File: src/rtl/keypad_pkg.sv
// Shared constants, debounce state encoding and the row priority encoder
// used by the keypad scanner and its debounce sub-module.
package keypad_pkg;

    localparam int NUM_COLS = 4;
    localparam int NUM_ROWS = 4;
    localparam int KEY_W    = 8;
    localparam logic [NUM_COLS-1:0] COL_RESET = 4'b1110;

    typedef enum logic [1:0] {
        IDLE  = 2'd0,
        CAND  = 2'd1,
        PRESS = 2'd2,
        REL   = 2'd3
    } deb_state_t;

    // Lowest-numbered active row wins when several keys in a column are closed.
    function automatic logic [1:0] lowest_low(input logic [NUM_ROWS-1:0] low);
        logic [1:0] idx;
        if (low[0])      idx = 2'd0;
        else if (low[1]) idx = 2'd1;
        else if (low[2]) idx = 2'd2;
        else             idx = 2'd3;
        return idx;
    endfunction

endpackage

File: src/rtl/keypad_debounce.sv
// Debounce FSM: accepts a key after DEBOUNCE_SCANS identical scans and
// requires DEBOUNCE_SCANS empty scans before the next press can start.
module keypad_debounce
    import keypad_pkg::*;
#(
    parameter int DEBOUNCE_SCANS = 4
) (
    input  logic       clk,
    input  logic       reset,
    input  logic       scan_done,
    input  logic       hit,
    input  logic [3:0] idx,
    output logic       push,
    output logic [3:0] push_idx
);

    localparam int CNT_W = $clog2(DEBOUNCE_SCANS + 1);
    localparam logic [CNT_W-1:0] CNT_MAX = CNT_W'(DEBOUNCE_SCANS);

    deb_state_t       state, state_next;
    logic [CNT_W-1:0] cnt, cnt_next, cnt_inc;
    logic [3:0]       cand_idx, cand_next;

    always_ff @(posedge clk or posedge reset) begin
        if (reset) begin
            state    <= IDLE;
            cnt      <= '0;
            cand_idx <= '0;
        end else begin
            state    <= state_next;
            cnt      <= cnt_next;
            cand_idx <= cand_next;
        end
    end

    assign cnt_inc  = cnt + CNT_W'(1);
    // A push only ever happens on a hit matching the candidate, so the live idx is the key.
    assign push_idx = idx;

    always_comb begin
        state_next = state;
        cnt_next   = cnt;
        cand_next  = cand_idx;
        push       = 1'b0;
        if (scan_done) begin
            unique case (state)
                IDLE: begin
                    if (hit) begin
                        cand_next = idx;
                        if (DEBOUNCE_SCANS == 1) begin
                            push       = 1'b1;
                            state_next = PRESS;
                            cnt_next   = '0;
                        end else begin
                            state_next = CAND;
                            cnt_next   = CNT_W'(1);
                        end
                    end
                end
                CAND: begin
                    if (!hit) begin
                        state_next = IDLE;
                        cnt_next   = '0;
                    end else if (idx != cand_idx) begin
                        cand_next = idx;
                        cnt_next  = CNT_W'(1);
                    end else if (cnt_inc == CNT_MAX) begin
                        push       = 1'b1;
                        state_next = PRESS;
                        cnt_next   = '0;
                    end else begin
                        cnt_next = cnt_inc;
                    end
                end
                PRESS: begin
                    if (!hit) begin
                        if (DEBOUNCE_SCANS == 1) begin
                            state_next = IDLE;
                            cnt_next   = '0;
                        end else begin
                            state_next = REL;
                            cnt_next   = CNT_W'(1);
                        end
                    end
                end
                REL: begin
                    if (hit) begin
                        state_next = PRESS;
                        cnt_next   = '0;
                    end else if (cnt_inc == CNT_MAX) begin
                        state_next = IDLE;
                        cnt_next   = '0;
                    end else begin
                        cnt_next = cnt_inc;
                    end
                end
                default: state_next = IDLE;
            endcase
        end
    end

endmodule

File: src/rtl/keypad_scanner.sv
// 4x4 keypad scanner: column sequencer, row synchronizer, scan reduction
// and a one-entry holding register with present/ack/overrun handshake.
module keypad_scanner
    import keypad_pkg::*;
#(
    parameter int SCAN_DIV       = 100000,
    parameter int DEBOUNCE_SCANS = 4
) (
    input  logic                clk,
    input  logic                reset,
    output logic [NUM_COLS-1:0] col,
    input  logic [NUM_ROWS-1:0] row,
    output logic [KEY_W-1:0]    key_code,
    output logic                key_present,
    input  logic                key_read_ack,
    output logic                key_overrun
);

    localparam int DIV_W = $clog2(SCAN_DIV);
    localparam logic [DIV_W-1:0] DWELL_LAST = DIV_W'(SCAN_DIV - 1);

    logic [DIV_W-1:0]    dwell;
    logic [1:0]          col_idx;
    logic [NUM_ROWS-1:0] row_meta, row_sync;
    logic                acc_hit, scan_done, scan_hit;
    logic [3:0]          acc_idx, scan_idx;
    logic                sample, col_hit, prev_hit, merged_hit;
    logic [NUM_ROWS-1:0] row_low;
    logic [3:0]          merged_idx;
    logic                push;
    logic [3:0]          push_idx;

    // Synchronizer idles at all-ones so nothing reads as pressed out of reset.
    always_ff @(posedge clk or posedge reset) begin
        if (reset) begin
            row_meta <= '1;
            row_sync <= '1;
        end else begin
            row_meta <= row;
            row_sync <= row_meta;
        end
    end

    // Columns are visited in index order, so the first hit in a scan is the lowest index.
    always_comb begin
        sample     = (dwell == DWELL_LAST);
        row_low    = ~row_sync;
        col_hit    = |row_low;
        prev_hit   = (col_idx != 2'd0) && acc_hit;
        merged_hit = prev_hit || col_hit;
        merged_idx = prev_hit ? acc_idx : {col_idx, lowest_low(row_low)};
    end

    always_ff @(posedge clk or posedge reset) begin
        if (reset) begin
            dwell     <= '0;
            col_idx   <= '0;
            col       <= COL_RESET;
            acc_hit   <= 1'b0;
            acc_idx   <= '0;
            scan_done <= 1'b0;
            scan_hit  <= 1'b0;
            scan_idx  <= '0;
        end else begin
            scan_done <= sample && (col_idx == 2'd3);
            if (sample) begin
                dwell   <= '0;
                col_idx <= col_idx + 2'd1;
                col     <= {col[NUM_COLS-2:0], col[NUM_COLS-1]};
                acc_hit <= merged_hit;
                acc_idx <= merged_idx;
                if (col_idx == 2'd3) begin
                    scan_hit <= merged_hit;
                    scan_idx <= merged_idx;
                end
            end else begin
                dwell <= dwell + DIV_W'(1);
            end
        end
    end

    keypad_debounce #(
        .DEBOUNCE_SCANS(DEBOUNCE_SCANS)
    ) u_debounce (
        .clk      (clk),
        .reset    (reset),
        .scan_done(scan_done),
        .hit      (scan_hit),
        .idx      (scan_idx),
        .push     (push),
        .push_idx (push_idx)
    );

    // A push coinciding with an ack replaces the unread key instead of overrunning.
    always_ff @(posedge clk or posedge reset) begin
        if (reset) begin
            key_code    <= '0;
            key_present <= 1'b0;
            key_overrun <= 1'b0;
        end else if (push) begin
            if (!key_present || key_read_ack) begin
                key_code    <= {{(KEY_W-4){1'b0}}, push_idx};
                key_present <= 1'b1;
            end else begin
                key_overrun <= 1'b1;
            end
        end else if (key_read_ack && key_present) begin
            key_present <= 1'b0;
            key_overrun <= 1'b0;
        end
    end

endmodule
File: config.mk
export PLATFORM = ihp-sg13g2
export DESIGN_NAME = keypad_scanner
export DESIGN_NICKNAME = d
export VERILOG_FILES = /design/src/rtl/keypad_pkg.sv /design/src/rtl/keypad_debounce.sv /design/src/rtl/keypad_scanner.sv
export SDC_FILE = /design/constraint.sdc
export NUM_CORES = 1
export LEC_CHECK = 0
export BUFFER_PORTS_ARGS = -buffer_cell sg13g2_buf_2
export CAP_MARGIN = 20
export CORE_ASPECT_RATIO = 0.75
export CORE_MARGIN = 20
export CORE_UTILIZATION = 55
export CTS_CLUSTER_SIZE = 8
export DETAILED_ROUTE_END_ITERATION = 10
export HOLD_SLACK_MARGIN = 0.03
export PLACE_DENSITY = 0.83
export SLEW_MARGIN = 20
export SYNTH_ARGS = -nofsm -noshare
export SYNTH_HDL_FRONTEND = slang
export SYNTH_SLANG_ARGS = --single-unit
File: constraint.sdc
create_clock -name clk -period 2.28 [get_ports clk]
set_input_delay 0.228 -clock clk [delete_from_list [all_inputs] [get_ports clk]]
set_output_delay 0.228 -clock clk [all_outputs]
set_load 0.05 [all_outputs]
File: ihp-sg13g2_excerpts/config.mk
# From ihp-sg13g2/config.mk (excerpt)
# The design's config.mk overrides what is set with ?=.
export DONT_USE_CELLS += \
sg13g2_lgcp_1 \
sg13g2_sighold \
sg13g2_slgcp_1 \
sg13g2_dfrbp_2
export IO_PLACER_V ?= Metal2
export IO_PLACER_H ?= Metal3
export MIN_ROUTING_LAYER    ?= Metal2
export MAX_ROUTING_LAYER    ?= Metal5
File: ihp-sg13g2_excerpts/tech.lef
# From ihp-sg13g2/lef/sg13g2_tech.lef (excerpt)
LAYER Metal1
  TYPE ROUTING ;
  DIRECTION HORIZONTAL ;
  PITCH 0.42 ;
  WIDTH 0.16 ;
END Metal1
LAYER Metal2
  TYPE ROUTING ;
  DIRECTION VERTICAL ;
  PITCH 0.48 ;
  WIDTH 0.20 ;
END Metal2
LAYER Metal3
  TYPE ROUTING ;
  DIRECTION HORIZONTAL ;
  PITCH 0.42 ;
  WIDTH 0.20 ;
END Metal3
LAYER Metal4
  TYPE ROUTING ;
  DIRECTION VERTICAL ;
  PITCH 0.48 ;
  WIDTH 0.20 ;
END Metal4
LAYER Metal5
  TYPE ROUTING ;
  DIRECTION HORIZONTAL ;
  PITCH 0.42 ;
  WIDTH 0.20 ;
END Metal5
# From ihp-sg13g2/lef/sg13g2_stdcell.lef (excerpt)
SITE CoreSite
  CLASS CORE ;
  SIZE 0.48 BY 3.78 ;
END CoreSite
File: ihp-sg13g2_excerpts/setRC.tcl
# From ihp-sg13g2/setRC.tcl (excerpt)
# Resistance in kohm and capacitance in pF, per um of wire. Final timing uses extracted values instead.
set_layer_rc -layer Metal2 -resistance 2.53519E-03 -capacitance 1.69121E-04
set_layer_rc -layer Metal3 -resistance 1.54329E-03 -capacitance 1.82832E-04
set_layer_rc -layer Metal4 -resistance 6.31424E-04 -capacitance 1.66454E-04
set_layer_rc -layer Metal5 -resistance 6.84051E-04 -capacitance 8.57431E-05
set_wire_rc -signal -resistance 2.07259E-03 -capacitance 1.73072E-04
set_wire_rc -clock -resistance 2.48603E-03 -capacitance 1.44812E-04
File: ihp-sg13g2_excerpts/cells.lib
/* Parts of the Liberty data used for synthesis and timing (excerpt, values as in the source).
   Cells: for some kinds of gate, the type with the most total area after synthesis (run 1). It also
   covers part of the worst setup path after synthesis (run 1). Delay tables are given for some arcs
   of that path, cut to the rows and columns near its slews and loads. Of an arc's conditions, only
   those that set its delay on the path are kept. The other tables are samples, cut to their first
   index points. Other cells, attributes and tables are omitted. */
/* ihp-sg13g2/lib/sg13g2_stdcell_typ_1p20V_25C.lib */
library (sg13g2_stdcell_typ_1p20V_25C) {
  delay_model : table_lookup;
  capacitive_load_unit (1,pf);
  leakage_power_unit : "1pW";
  time_unit : "1ns";
  voltage_unit : "1V";
  nom_temperature : 25;
  nom_voltage : 1.2;
  operating_conditions (sg13g2_stdcell_typ_1p20V_25C) {
    process : 1;
    temperature : 25;
    voltage : 1.2;
  }
  power_lut_template (POWER_7x7ds1) {
    variable_1 : input_transition_time;
    variable_2 : total_output_net_capacitance;
  }
  lu_table_template (TIMING_DELAY_7x7ds1) {
    variable_1 : input_net_transition;
    variable_2 : total_output_net_capacitance;
  }
  power_lut_template (passive_POWER_7x1ds1) {
    variable_1 : input_transition_time;
  }
  cell (sg13g2_and2_1) {
    area : 9.072;
    pin (X) {
      direction : "output";
      function : "(A*B)";
      max_capacitance : 0.3;
      timing () {
        related_pin : "B";
        timing_sense : positive_unate;
        timing_type : combinational;
        cell_rise (TIMING_DELAY_7x7ds1) {
          index_1 ("0.0186, 0.0966, 0.174");
          index_2 ("0.001, 0.0234");
          values ( \
            "0.0708644, 0.139707", \
            "0.101782, 0.171414", \
            "0.12286, 0.19369" \
          );
        }
      }
    }
    pin (A) {
      direction : "input";
      capacitance : 0.00254256;
    }
    pin (B) {
      direction : "input";
      capacitance : 0.00253612;
    }
  }
  cell (sg13g2_buf_1) {
    area : 7.2576;
    pin (X) {
      direction : "output";
      function : "A";
      max_capacitance : 0.3;
      timing () {
        related_pin : "A";
        timing_sense : positive_unate;
        timing_type : combinational;
        cell_rise (TIMING_DELAY_7x7ds1) {
          index_1 ("0.0186, 0.0966");
          index_2 ("0.001, 0.0234");
          values ( \
            "0.0497009, 0.115315", \
            "0.0829743, 0.149228" \
          );
        }
      }
    }
    pin (A) {
      direction : "input";
      capacitance : 0.00226339;
    }
  }
  cell (sg13g2_dfrbpq_1) {
    area : 48.9888;
    cell_leakage_power : 510.516;
    pin (Q) {
      direction : "output";
      function : "IQ";
      max_capacitance : 0.3;
      timing () {
        related_pin : "CLK";
        timing_sense : non_unate;
        timing_type : rising_edge;
        cell_rise (TIMING_DELAY_7x7ds1) {
          index_1 ("0.0186, 0.0966");
          index_2 ("0.001, 0.0234");
          values ( \
            "0.156312, 0.221556", \
            "0.193883, 0.259702" \
          );
        }
      }
    }
    pin (CLK) {
      direction : "input";
      capacitance : 0.00276968;
      internal_power () {
        rise_power (passive_POWER_7x1ds1) {
          index_1 ("0.0186, 0.0966");
          values ( \
            "0.0110468, 0.0106605" \
          );
        }
      }
    }
    pin (D) {
      direction : "input";
      capacitance : 0.00141962;
    }
    pin (RESET_B) {
      direction : "input";
      capacitance : 0.00508666;
    }
    ff (IQ,IQN) {
      clear : "RESET_B'";
      clocked_on : "CLK";
      next_state : "D";
    }
  }
  cell (sg13g2_inv_1) {
    area : 5.4432;
    cell_leakage_power : 63.0032;
    pin (Y) {
      direction : "output";
      function : "!(A)";
      max_capacitance : 0.3;
    }
    pin (A) {
      direction : "input";
      capacitance : 0.00286745;
    }
  }
  cell (sg13g2_mux2_1) {
    area : 18.144;
    cell_leakage_power : 246.339;
    pin (X) {
      direction : "output";
      function : "(!S*A0)+(S*A1)";
      max_capacitance : 0.3;
      internal_power () {
        related_pin : "S";
        rise_power (POWER_7x7ds1) {
          index_1 ("0.0186, 0.0966, 0.174");
          index_2 ("0.001, 0.0234");
          values ( \
            "0.00907677, 0.00945737", \
            "0.00898543, 0.00934673", \
            "0.00895423, 0.00924473" \
          );
        }
      }
    }
    pin (A0) {
      direction : "input";
      capacitance : 0.00278055;
    }
    pin (A1) {
      direction : "input";
      capacitance : 0.00288461;
    }
    pin (S) {
      direction : "input";
      capacitance : 0.00505031;
    }
  }
  cell (sg13g2_mux2_2) {
    area : 19.9584;
    pin (X) {
      direction : "output";
      function : "(!S*A0)+(S*A1)";
      max_capacitance : 0.6;
      timing () {
        related_pin : "S";
        timing_sense : negative_unate;
        timing_type : combinational;
        when : "(A0 * !A1)";
        cell_fall (TIMING_DELAY_7x7ds1) {
          index_1 ("0.0186, 0.0966, 0.174");
          index_2 ("0.001, 0.0468");
          values ( \
            "0.15996, 0.238554", \
            "0.193317, 0.272163", \
            "0.214624, 0.293276" \
          );
        }
      }
    }
    pin (A0) {
      direction : "input";
      capacitance : 0.00277208;
    }
    pin (A1) {
      direction : "input";
      capacitance : 0.00287527;
    }
    pin (S) {
      direction : "input";
      capacitance : 0.00504218;
    }
  }
  cell (sg13g2_nand4_1) {
    area : 10.8864;
    cell_leakage_power : 91.5718;
    pin (Y) {
      direction : "output";
      function : "!(A*B*C*D)";
      max_capacitance : 0.3;
    }
    pin (A) {
      direction : "input";
      capacitance : 0.00287103;
    }
    pin (B) {
      direction : "input";
      capacitance : 0.00301034;
    }
    pin (C) {
      direction : "input";
      capacitance : 0.00302907;
    }
    pin (D) {
      direction : "input";
      capacitance : 0.00299934;
    }
  }
  cell (sg13g2_xnor2_1) {
    area : 14.5152;
    cell_leakage_power : 194.767;
    pin (Y) {
      direction : "output";
      function : "!(A^B)";
      max_capacitance : 0.3;
    }
    pin (A) {
      direction : "input";
      capacitance : 0.00562179;
    }
    pin (B) {
      direction : "input";
      capacitance : 0.00508831;
    }
  }
}
After elaboration in Yosys (flattened, before gate mapping) --
Index checks and enable logic that the tools add are counted.
Operators by class: reduce and logical (&&, ||, !) cells 18, bitwise gates (word level) 1, shift operators 0, magnitude comparators 0, add/sub/neg operators 3, divide/modulo/power cells 0, $mul 0, equality and inequality tests 16, multiplexer cells 34
Operators with widths (number):
- 2-bit two-way mux | 9
- 3-bit two-way mux | 6
- 17-bit by 1-bit adder with 17-bit output (second input constant) | 1
- 17-bit == test (second input constant) | 1
- 17-bit two-way mux | 1
- 4-bit two-way mux | 4
- 3-bit one-hot mux with 4 select lines | 1
- 1-bit two-way mux | 11
- 2-bit inequality test (second input constant) | 4
- 2-bit one-hot mux with 4 select lines | 1
- 4-bit one-hot mux with 2 select lines | 1
- 2-bit AND reduction | 4
- 2-bit == test (second input constant) | 3
- 3-bit by 2-bit inequality test with 1-bit output (second input constant) | 2
- 6-bit AND reduction | 1
- 2-bit nonzero test | 3
- 5-bit AND reduction | 1
- 2-bit by 1-bit inequality test with 1-bit output (second input constant) | 2
- 4-bit inequality test | 1
- 4-bit NOT | 1
- 4-bit OR reduction | 1
- 3-bit by 1-bit adder with 3-bit output (second input constant) | 1
- 3-bit == test (second input constant) | 1
- 1-bit logical AND | 3
- other kinds (7) | 8
Word-level totals: memories 0, input port bits 7, register bits after elaboration 57, bits in latches 0, RAM bits 0, bits in read-only memories 0

Logic depth before layout (Yosys ltp) --
Gate-level depths: netlist (run 1).
depth after elaboration 9, depth in mapped cells 6

Hierarchy --
A second synthesis (run 1) with hierarchy kept.
Second synthesis, totals: cells, all modules 224, area total of the unflattened synthesis 4622.9 µm²
Modules (own cells, without submodules):
- keypad_scanner | instances 1, area an instance 3708.6 µm², cells each 170
- keypad_debounce | instances 1, area an instance 914.3 µm², cells each 54

Worst setup path after synthesis (run 1) --
Ideal clock, no wire load.
kind reg-to-reg, start reg dwell[1], end reg scan_idx[2], stages on the path, launching flop included 7, buffers on the path 2, required time 2.157 ns, slack 1.148 ns, clock period less this slack 1.132 ns, arrival time 1.009 ns, cell sequence dfrbpq_1 -> and4_1 -> and2_1 -> buf_1 -> and4_1 -> buf_2 -> mux2_2
Between the ends: cells in the longest elaborated chain, start to end 2
Ends and longest elaborated chain:
- start, declared | RTL line keypad_scanner.sv:22 | logic [DIV_W-1:0] dwell;
- start signal, assigned | RTL line keypad_scanner.sv:77 | dwell <= dwell + DIV_W'(1);
- 17-bit == test | RTL line keypad_scanner.sv:46 | sample = (dwell == DWELL_LAST);
- 2-bit AND reduction (no line)
- end signal, assigned | RTL line keypad_scanner.sv:74 | scan_idx <= merged_idx;
- end, declared | RTL line keypad_scanner.sv:26 | logic [3:0] acc_idx, scan_idx;
No other way between the ends. A chain may end at the register's enable or synchronous reset.

Worst setup path after layout (run 1) --
start reg scan_idx[0], end reg key_code[2]
Between the ends: cells in the longest elaborated chain, start to end 6
Ends and longest elaborated chain:
- 4-bit inequality test | RTL line keypad_debounce.sv:64 | end else if (idx != cand_idx) begin
- 1-bit two-way mux | RTL line keypad_debounce.sv:64
- 1-bit two-way mux | RTL line keypad_debounce.sv:61 | if (!hit) begin
- 1-bit two-way mux | RTL line keypad_debounce.sv:46 | unique case (state)
- 1-bit two-way mux | RTL line keypad_debounce.sv:45 | if (scan_done) begin
- 2-bit AND reduction (no line)
- end signal, assigned | RTL line keypad_scanner.sv:102 | key_code <= {{(KEY_W-4){1'b0}}, push_idx};
- end, declared | RTL line keypad_scanner.sv:13 | output logic [KEY_W-1:0] key_code,
No other way between the ends.

Use of the excerpt's cells after synthesis (run 1) --
Instances and area:
- dfrbpq_1 | number 57, area of all instances 2792.4 µm²
- mux2_1 | number 22, area of all instances 399.2 µm²
- xnor2_1 | number 13, area of all instances 188.7 µm²
- inv_1 | number 22, area of all instances 119.8 µm²
- nand4_1 | number 9, area of all instances 98.0 µm²
- and2_1 | number 5, area of all instances 45.4 µm²
- buf_1 | number 6, area of all instances 43.5 µm²
- mux2_2 | number 2, area of all instances 39.9 µm²
- other types (19) | number 82, area of all instances 816.4 µm²
- all cells | number 218, area of all instances 4543.1 µm²

Worst setup path after synthesis (run 1), arc by arc --
Ideal clock, no wire load.
Launch: kind reg-to-reg, launch clock arrival 0.0000 ns
Arcs:
- dfrbpq_1 | arc CLK to Q, edge in and out rise to rise, slew at the input 0.0000 ns, output load 0.0171 pF, cell delay 0.1940 ns
- and4_1 | arc B to X, edge in and out rise to rise, slew at the input 0.0788 ns, output load 0.0088 pF, cell delay 0.1794 ns
- and2_1 | arc B to X, edge in and out rise to rise, slew at the input 0.0615 ns, output load 0.0023 pF, cell delay 0.0919 ns
- buf_1 | arc A to X, edge in and out rise to rise, slew at the input 0.0257 ns, output load 0.0200 pF, cell delay 0.1085 ns
- and4_1 | arc A to X, edge in and out rise to rise, slew at the input 0.0903 ns, output load 0.0027 pF, cell delay 0.1476 ns
- buf_2 | arc A to X, edge in and out rise to rise, slew at the input 0.0415 ns, output load 0.0269 pF, cell delay 0.1069 ns
- mux2_2 | arc S to X, edge in and out rise to fall, slew at the input 0.0658 ns, output load 0.0014 pF, cell delay 0.1809 ns
At the end point: arrival time 1.0092 ns, required time 2.1570 ns, slack 1.1478 ns

==> impl_metrics.env, run 1 <==
export IMPL_status="complete, but fails checks"
export IMPL_violations="fanout limit"
export IMPL_p_leak_nw=204.0
export IMPL_syn_inst=218
export IMPL_seq_area_frac_synth_pct=61.46
export IMPL_crit_chain="xor2_1, nor4_2, nand4_1, mux2_1"
export IMPL_num_antenna_cells=0
export IMPL_end_kind="register"
export IMPL_synth_top_area_cell="dfrbpq_1"
export IMPL_ios=21
export IMPL_rsz0062_at_grt="no"
export IMPL_power_mw=2.207
export IMPL_fmax_mhz=754.9
export IMPL_avgRoutedWirePerCell_microns=22.30
export IMPL_cts_sinks=57
export IMPL_drcViolationCount=0
export IMPL_antenna_found_initial=0
export IMPL_drv_fanout=1
export IMPL_setup_slack_ps=955.4
export IMPL_first_global_vias=1639
export IMPL_cts_buffer_depth=2
export IMPL_maxCapViolations=0
export IMPL_hp_class="input port to register"
export IMPL_dp_cells=239
export IMPL_drv_slew=0
export IMPL_gp_congestion=0.5165
export IMPL_highest_layer="Metal4"
export IMPL_ys_warn_count=1
export IMPL_area_growth_pct=14.82
export IMPL_slew_headroom_pct=87.02
export IMPL_critPathMaxStageDelay_ps=370
export IMPL_hold_slack_ps=118.8
export IMPL_track_usage_pct=5.251
export IMPL_drtIter0Drc=88
export IMPL_grt_max_degree=17
export IMPL_num_vias=1572
export IMPL_min_period_over_period_pct=58.10
export IMPL_synth_cell_types=27
export IMPL_critical_path_buf_inv_count=0
export IMPL_grt_ovfl_total=0
export IMPL_setup_tns_ps=0
export IMPL_synth_most_common_cell="dfrbpq_1"
export IMPL_numCtsBuffers=17
export IMPL_slowest_stage="nand4_1"
export IMPL_ir_drop_mv=9.317
export IMPL_placementRows=20
export IMPL_dp_hpwl_microns=4326
export IMPL_dr_wl_metal4_microns=155
export IMPL_initial_core_util_pct=57.43
export IMPL_drt_wl_total_microns=5953
export IMPL_final_min_clock_period_ps=1325
export IMPL_clock_latency_ps=330
export IMPL_ys_top_cells_by_count="57 x dfrbpq_1, 22 x inv_1, 22 x mux2_1"
export IMPL_synth_main_ff_cell="dfrbpq_1"
export IMPL_taps=0
export IMPL_syn_area_per_cell_sq_um=20.84
export IMPL_synth_seq_cells=57
export IMPL_nets=269
export IMPL_cts_root_buffer="buf_4"
export IMPL_portBuffers=16
export IMPL_die_h_microns=118.7
export IMPL_setup_violations=0
export IMPL_synth_area_sq_mm=0.004543
export IMPL_htreeDepth=4
export IMPL_power_density_mw_per_mm2=423.0
export IMPL_cp_top_family="simple AND/OR/NAND/NOR gates"
export IMPL_cts_tree="built"
export IMPL_core_sq_mm=0.007911
export IMPL_worst_pin_slew_ps=325.5
export IMPL_die_area_sq_mm=0.01721
export IMPL_start_kind="register"
export IMPL_path_class="register to register"
export IMPL_drt_pass1_iterations=4
export IMPL_wl_metal3_microns=2584
export IMPL_skew_ps=5.293
export IMPL_finalNonFillerCells=267
export IMPL_wl_metal2_microns=3213
export IMPL_antenna_left=0
export IMPL_grt_pass1_wl_microns=9792
export IMPL_crit_required_ps=2490
export IMPL_final_hold_violation_count=0
export IMPL_path_clk_slew_ps=30
export IMPL_synth_top_area_share_pct=61.46
export IMPL_synth_area_top_cells="dfrbpq_1 61%, mux2_1 8.8%, xnor2_1 4.2%"
export IMPL_post_place_ws_ps=961.3
export IMPL_crit_path_max_fanout=6
export IMPL_final_layout_size_suffix_gt1_share_pct=14.23
export IMPL_timing_critical_path_arrival_ps=1530
export IMPL_cts_setup_buffers=0
export IMPL_die_w_microns=144.9
export IMPL_viasPerCell=5.888
## area by class of cell
cell class,count,area (sq um)
clock buffer,17,391.9
timing repair buffer,30,283.0
multi-input combinational,130,1562
clock inverter,7,38.10
sequential,57,2792
inverter,22,119.8
tie,4,29.03
fill,354,2694
## stage by stage
stage | util [%] | cell area, sq um
2_1_floorplan | - | 4565
3_3_place_gp | 59.68 | 4721
3_5_place_dp | 59.68 | 4721
4_1_cts | 65.94 | 5216
5_1_grt | 65.94 | 5216
6_report | 65.94 | 5216
## cells in the final DEF, fill, tap and decap left out, types with 2 or more instances in the layout
| cell type | synthesis | layout |
|---|---|---|
| dfrbpq_1 | 57 | 57 |
| inv_1 | 22 | 29 |
| mux2_1 | 22 | 22 |
| buf_8 | 0 | 16 |
| buf_2 | 2 | 16 |
| xnor2_1 | 13 | 13 |
| nand2_1 | 12 | 12 |
| buf_1 | 6 | 10 |
| nand4_1 | 9 | 9 |
| nor2_1 | 8 | 8 |
| nand2b_1 | 7 | 7 |
| xor2_1 | 7 | 7 |
| a21oi_1 | 7 | 7 |
| o21ai_1 | 6 | 6 |
| nand3_1 | 6 | 6 |
| and2_1 | 5 | 5 |
| nor2b_1 | 5 | 5 |
| nor4_1 | 4 | 4 |
| nor3_1 | 4 | 4 |
| tielo | 1 | 4 |
| dlygate4sd3_1 | 0 | 4 |
| a22oi_1 | 3 | 3 |
| and4_1 | 3 | 3 |
| nor4_2 | 2 | 2 |
| mux2_2 | 2 | 2 |
| and3_1 | 2 | 2 |
## report_power, final
group	internal, mW	switching, mW
sequential	1.35	0.00196
combinational	0.0120	0.0260
clock	0.536	0.282
## state kept, by name, indices dropped and copies added (netlist names), 2 cells and up
register,flops
u_debounce.cand_idx,4
acc_idx,4
col_idx,2
row_meta,4
dwell,17
key_code,4
scan_idx,4
col,4
u_debounce.cnt,3
u_debounce.state,2
row_sync,4
## worst register-to-register path, stage delays in order, from the launching register on
cell and delay (ps):
dfrbpq_1 210, xor2_1 120, nor4_2 290, nand4_1 370, mux2_1 210
## final timing paths
path / start / to / slack, ps / cells past startpoint
max: scan_idx[0] / key_code[2] / 960 / 4
min: key_read_ack / key_overrun / 120 / 3
max reg2reg: scan_idx[0] / key_code[2] / 960 / 4
min reg2reg: row_meta[1] / row_sync[1] / 200 / 0
max in group asynchronous: reset / col[1] / 1560 / 4
min in group asynchronous: reset / row_sync[0] / 190 / 2
## routing by layer
| layer | vias to the layer above | GRT usage (%) |
|---|---|---|
| Metal1 | 870 | - |
| Metal2 | 672 | 13.32 |
| Metal3 | 30 | 8.345 |
| Metal4 | 0 | 0 |
| Metal5 | - | 0 |
## cells by family (layout without fill, tap and decap cells)
group,after synthesis,after routing,synth area share [%]
buf+inv,30,76,3.994
mux,24,24,9.665
flops,57,57,61.46
xor+xnor,20,20,6.390
compound gates,18,18,3.911
other cells,1,4,0.1597
simple gates,68,68,14.42
## repair_timing
item,4_1_cts,5_1_grt
setup endpoints to repair,0,0
resized for setup,0,0
hold endpoints to repair,4,0
hold buffers,4,0
Power figures use the tool's default switching activity.
==> run 2: changes to the inputs <==
CORE_UTILIZATION = 52   (was 55)
clock period = 1.2 ns   (was 2.28 ns; I/O delays follow)
==> impl_metrics.env, run 2 (synthesized netlist as in run 1, its figures left out) <==
export IMPL_die_h_microns=121.0
export IMPL_cp_top_family="simple AND/OR/NAND/NOR gates"
export IMPL_die_w_microns=147.9
export IMPL_drtIter0Drc=97
export IMPL_antenna_found_initial=0
export IMPL_dp_hpwl_microns=4569
export IMPL_clock_latency_ps=330
export IMPL_fmax_mhz=888.2
export IMPL_cts_setup_buffers=0
export IMPL_portBuffers=16
export IMPL_status="complete, but fails checks"
export IMPL_core_sq_mm=0.008129
export IMPL_num_antenna_cells=0
export IMPL_post_place_ws_ps=31.17
export IMPL_largest_reg_flops=17
export IMPL_worst_pin_slew_ps=297.8
export IMPL_final_hold_violation_count=0
export IMPL_maxCapViolations=0
export IMPL_layout_common_cells="55 x dfrbpq_1, 28 x inv_1, 22 x mux2_1"
export IMPL_slew_headroom_pct=88.12
export IMPL_multi_input_area_sq_mm=0.001579
export IMPL_grt_max_degree=17
export IMPL_taps=0
export IMPL_slowest_stage="dfrbpq_1"
export IMPL_timing_critical_path_arrival_ps=1330
export IMPL_cts_sinks=57
export IMPL_htreeDepth=4
export IMPL_setup_violations=0
export IMPL_skew_ps=5.078
export IMPL_ios=21
export IMPL_p_leak_nw=209.5
export IMPL_drv_fanout=1
export IMPL_crit_chain="nand4_1, buf_1, nor3_1, nand2_1, xnor2_1"
export IMPL_drt_pass1_iterations=4
export IMPL_hold_slack_ps=46.43
export IMPL_crit_path_max_fanout=5
export IMPL_final_common_cell="dfrbpq_1"
export IMPL_seqCellArea_sq_mm=0.002796
export IMPL_grt_pass1_wl_microns=10610
export IMPL_drt_wl_total_microns=6256
export IMPL_final_layout_size_suffix_gt1_share_pct=17.08
export IMPL_drcViolationCount=0
export IMPL_crit_required_ps=1400
export IMPL_gp_congestion=0.4893
export IMPL_cts_root_buffer="buf_4"
export IMPL_num_vias=1657
export IMPL_path_class="register to register"
export IMPL_fill_cells=375
export IMPL_hp_class="input port to async pin"
export IMPL_start_kind="register"
export IMPL_die_area_sq_mm=0.01789
export IMPL_cts_tree="built"
export IMPL_critPathMaxStageDelay_ps=220
export IMPL_area_growth_pct=17.85
export IMPL_track_usage_pct=5.455
export IMPL_drv_slew=0
export IMPL_violations="fanout limit"
export IMPL_first_global_vias=1800
export IMPL_end_kind="register"
export IMPL_nets=283
export IMPL_cts_buffer_depth=2
export IMPL_max_flop_register="dwell"
export IMPL_power_density_mw_per_mm2=785.8
export IMPL_avgRoutedWirePerCell_microns=22.26
export IMPL_setup_slack_ps=74.16
export IMPL_min_period_over_period_pct=93.82
export IMPL_antenna_left=0
export IMPL_ir_drop_mv=10.89
export IMPL_placementRows=20
export IMPL_grt_ovfl_total=0
export IMPL_path_clk_slew_ps=30
export IMPL_initial_core_util_pct=55.89
export IMPL_final_min_clock_period_ps=1126
export IMPL_critical_path_buf_inv_count=1
export IMPL_numCtsBuffers=17
export IMPL_viasPerCell=5.897
==> run 2: where the power goes <==
part | switching, mW | internal [mW]
registers | 0.00329 | 2.56
clock network | 0.547 | 1.02
logic | 0.0496 | 0.0261
==> run 2: final timing paths <==
path	from	end	slack, ps	cells past startpoint
max	dwell[1]	dwell[11]	70	5
min	reset	row_meta[2]	50	2
max reg2reg	dwell[1]	dwell[11]	70	5
min reg2reg	row_meta[3]	row_sync[3]	190	0
max in group asynchronous	reset	u_debounce.cnt[1]	720	4
min in group clk	row_meta[3]	row_sync[3]	190	0
==> run 2: repair_timing <==
| item | 4_1_cts | 5_1_grt |
|---|---|---|
| resized for setup | 0 | 6 |
| hold buffers | 5 | 0 |
| hold endpoints to repair | 6 | 0 |
| endpoints found under the setup margin | 0 | 13 |
==> run 2: area by class of cell <==
type	instances	share of cell area (%)
Inverter	22	2.270
Clock inverter	7	0.7116
Clock buffer	17	7.320
Timing Repair Buffer	44	7.455
Multi-Input combinational cell	130	29.48
Sequential cell	57	52.22
Tie cell	4	0.5422
==> run 2: routing by layer <==
layer	global-route usage, %	wire [microns]
Metal2	13.39	3348
Metal3	9.021	2835
Metal4	0	72
Metal5	0	0
==> run 2: metrics by stage <==
| step | TNS (ps) | instance area [sq um] | power (mW) | util [%] | instances |
|---|---|---|---|---|---|
| 3_3_place_gp | 0 | 4823 | 2.655 | 59.33 | 252 |
| 6_report | 0 | 5354 | 4.208 | 65.87 | 281 |
| 4_1_cts | 0 | 5334 | 4.245 | 65.63 | 281 |
| 2_1_floorplan | 0 | 4567 | 2.634 | - | 221 |
| 5_1_grt | -10.59 | 5354 | 4.331 | 65.87 | 281 |
| 3_5_place_dp | 0 | 4823 | 2.656 | 59.33 | 252 |
==> run 3: changes to the inputs <==
--- a/config.mk
+++ b/config.mk
@@ -9,5 +9,5 @@
 export CAP_MARGIN = 20
 export CORE_ASPECT_RATIO = 0.75
-export CORE_MARGIN = 20
+export CORE_MARGIN = 25
 export CORE_UTILIZATION = 52
 export CTS_CLUSTER_SIZE = 8
==> constraint.sdc (replaced) <==
create_clock -name clk -period 1.2 [get_ports clk]
set_input_delay 0 -clock clk [delete_from_list [all_inputs] [get_ports clk]]
set_output_delay 0 -clock clk [all_outputs]
set_load 0.05 [all_outputs]
==> impl_metrics.env, run 3 (synthesized netlist as in run 1, its figures left out) <==
export IMPL_status="complete, but fails checks"
export IMPL_violations="fanout limit"
export IMPL_crit_required_ps=1410
export IMPL_start_kind="register"
export IMPL_core_sq_mm=0.008497
export IMPL_crit_path_max_fanout=5
export IMPL_first_global_vias=1760
export IMPL_p_int_mw=3.609
export IMPL_drtIter0Drc=115
export IMPL_p_sw_share_pct=14.26
export IMPL_end_kind="register"
export IMPL_final_common_cell="dfrbpq_1"
export IMPL_clock_latency_ps=330
export IMPL_cts_sinks=57
export IMPL_final_cell_area_sq_mm=0.005374
export IMPL_antenna_found_initial=0
export IMPL_setup_violations=0
export IMPL_final_core_util_pct=63.25
export IMPL_power_density_mw_per_mm2=783.3
export IMPL_nets=284
export IMPL_num_vias=1695
export IMPL_multi_input_area_sq_mm=0.001579
export IMPL_hp_class="input port to register"
export IMPL_num_antenna_cells=0
export IMPL_seq_power_share_pct=61.0
export IMPL_critPathMaxStageDelay_ps=210
export IMPL_die_area_sq_mm=0.02068
export IMPL_setup_tns_ps=0
export IMPL_path_clk_slew_ps=30
export IMPL_p_clk_share_pct=37.2
export IMPL_ios=21
export IMPL_reg2regPathDepth=6
export IMPL_max_flop_register="dwell"
export IMPL_cts_tree="built"
export IMPL_ir_drop_mv=5.059
export IMPL_combPwrFrac_pct=1.9
export IMPL_hold_slack_ps=138.8
export IMPL_cts_buffer_depth=2
export IMPL_drt_wl_total_microns=6562
export IMPL_numCtsBuffers=17
export IMPL_area_growth_pct=18.29
export IMPL_slew_headroom_pct=90.74
export IMPL_die_w_microns=157.9
export IMPL_maxCapViolations=0
export IMPL_rrSetupSlack_ps=80
export IMPL_layout_common_cells="57 x dfrbpq_1, 28 x inv_1, 22 x mux2_1"
export IMPL_track_usage_pct=4.692
export IMPL_min_period_over_period_pct=93.68
export IMPL_p_leak_nw=231.2
export IMPL_r2r_end="acc_idx[3]"
export IMPL_placementRows=21
export IMPL_taps=0
export IMPL_slowest_stage="dfrbpq_1"
export IMPL_drv_slew=0
export IMPL_r2r_start="dwell[9]"
export IMPL_antenna_left=0
export IMPL_cts_root_buffer="buf_4"
export IMPL_grt_ovfl_total=0
export IMPL_crit_chain="and2_1, and4_2, buf_1, nand4_1, buf_2, mux2_1"
export IMPL_grt_pass1_wl_microns=10620
export IMPL_fill_cells=403
export IMPL_htreeDepth=4
export IMPL_dp_hpwl_microns=4831
export IMPL_die_h_microns=131.0
export IMPL_skew_ps=2.258
export IMPL_largest_reg_flops=17
export IMPL_critical_path_startpoint="dwell[9]"
export IMPL_portBuffers=16
export IMPL_viasPerCell=6.011
export IMPL_worst_pin_slew_ps=232.1
export IMPL_final_min_clock_period_ps=1124
export IMPL_seqCellArea_sq_mm=0.002792
export IMPL_place_area_sq_mm=0.004812
export IMPL_p_switching_mw=0.6003
export IMPL_path_class="register to register"
export IMPL_timing_critical_path_arrival_ps=1330
export IMPL_avgRoutedWirePerCell_microns=23.27
export IMPL_fmax_mhz=889.5
export IMPL_drt_pass1_iterations=4
export IMPL_power_mw=4.210
export IMPL_critical_path_endpoint="acc_idx[3]"
export IMPL_gp_congestion=0.4693
export IMPL_final_layout_size_suffix_gt1_share_pct=16.67
export IMPL_grt_max_degree=17
export IMPL_final_hold_violation_count=0
export IMPL_initial_core_util_pct=53.47
export IMPL_drcViolationCount=0
export IMPL_drv_fanout=1
-- run 3: cell count changes in the layout (fill, tap and decap cells not counted) --
cell / before / now
buf_1: 20 / 19
buf_4: 1 / 2
dfrbpq_1: 55 / 57
dfrbpq_2: 2 / 0
dlygate4sd3_1: 5 / 6
-- run 3: worst max-delay path, delay by kind of cell (launching register included) --
kind	cells	cell delay [ps]
buf+inv	2	210
flops	1	210
mux	1	140
simple gates	3	440
-- run 3: worst min-delay path by stage --
stage | from | endpoint | slack, ps | cells after the start
2_1_floorplan | row[0] | row_meta[0] | 50 | 1
3_3_place_gp | row[0] | row_meta[0] | 110 | 2
3_5_place_dp | row[3] | row_meta[3] | 110 | 2
4_1_cts | row[3] | row_meta[3] | 130 | 3
5_1_grt | row[3] | row_meta[3] | 120 | 3
6_report | row[3] | row_meta[3] | 140 | 3
-- run 3: repair_timing --
action | in CTS | in global routing
gates resized for setup | 0 | 4
hold buffers | 6 | 0
endpoints found under the setup margin | 0 | 16
setup buffers | 0 | 2
hold endpoints to repair | 9 | 0
-- run 3: layout make-up --
cell class / instances / area share (%)
tie: 4 / 0.5402
multi-input combinational: 130 / 29.37
timing repair buffer: 45 / 7.866
clock inverter: 7 / 0.7090
clock buffer: 17 / 7.292
sequential: 57 / 51.96
inverter: 22 / 2.262
-- run 3: through the flow --
| stage | instances | setup WS [ps] |
|---|---|---|
| 2_1_floorplan | 221 | 67.79 |
| 3_3_place_gp | 250 | 65.35 |
| 3_5_place_dp | 250 | 40.08 |
| 4_1_cts | 280 | 17.51 |
| 5_1_grt | 282 | -17.98 |
| 6_report | 282 | 75.78 |
-- run 3: power groups by stage --
stage | Combinational (mW) | Sequential [mW] | Clock [mW]
6_report | 0.0779 | 2.57 | 1.57
5_1_grt | 0.0865 | 2.56 | 1.69
4_1_cts | 0.0790 | 2.57 | 1.59
3_5_place_dp | 0.0668 | 2.59 | 0
3_3_place_gp | 0.0651 | 2.59 | 0
2_1_floorplan | 0.0403 | 2.59 | 0
-- run 3: layer usage --
metal	up-vias	routed length [microns]	share of wire [%]	GRT usage, %
Metal4	0	143	2.2	0
Metal5	-	0	0	0
Metal1	901	-	-	-
Metal3	36	2887	44	7.611
Metal2	758	3530	54	11.53
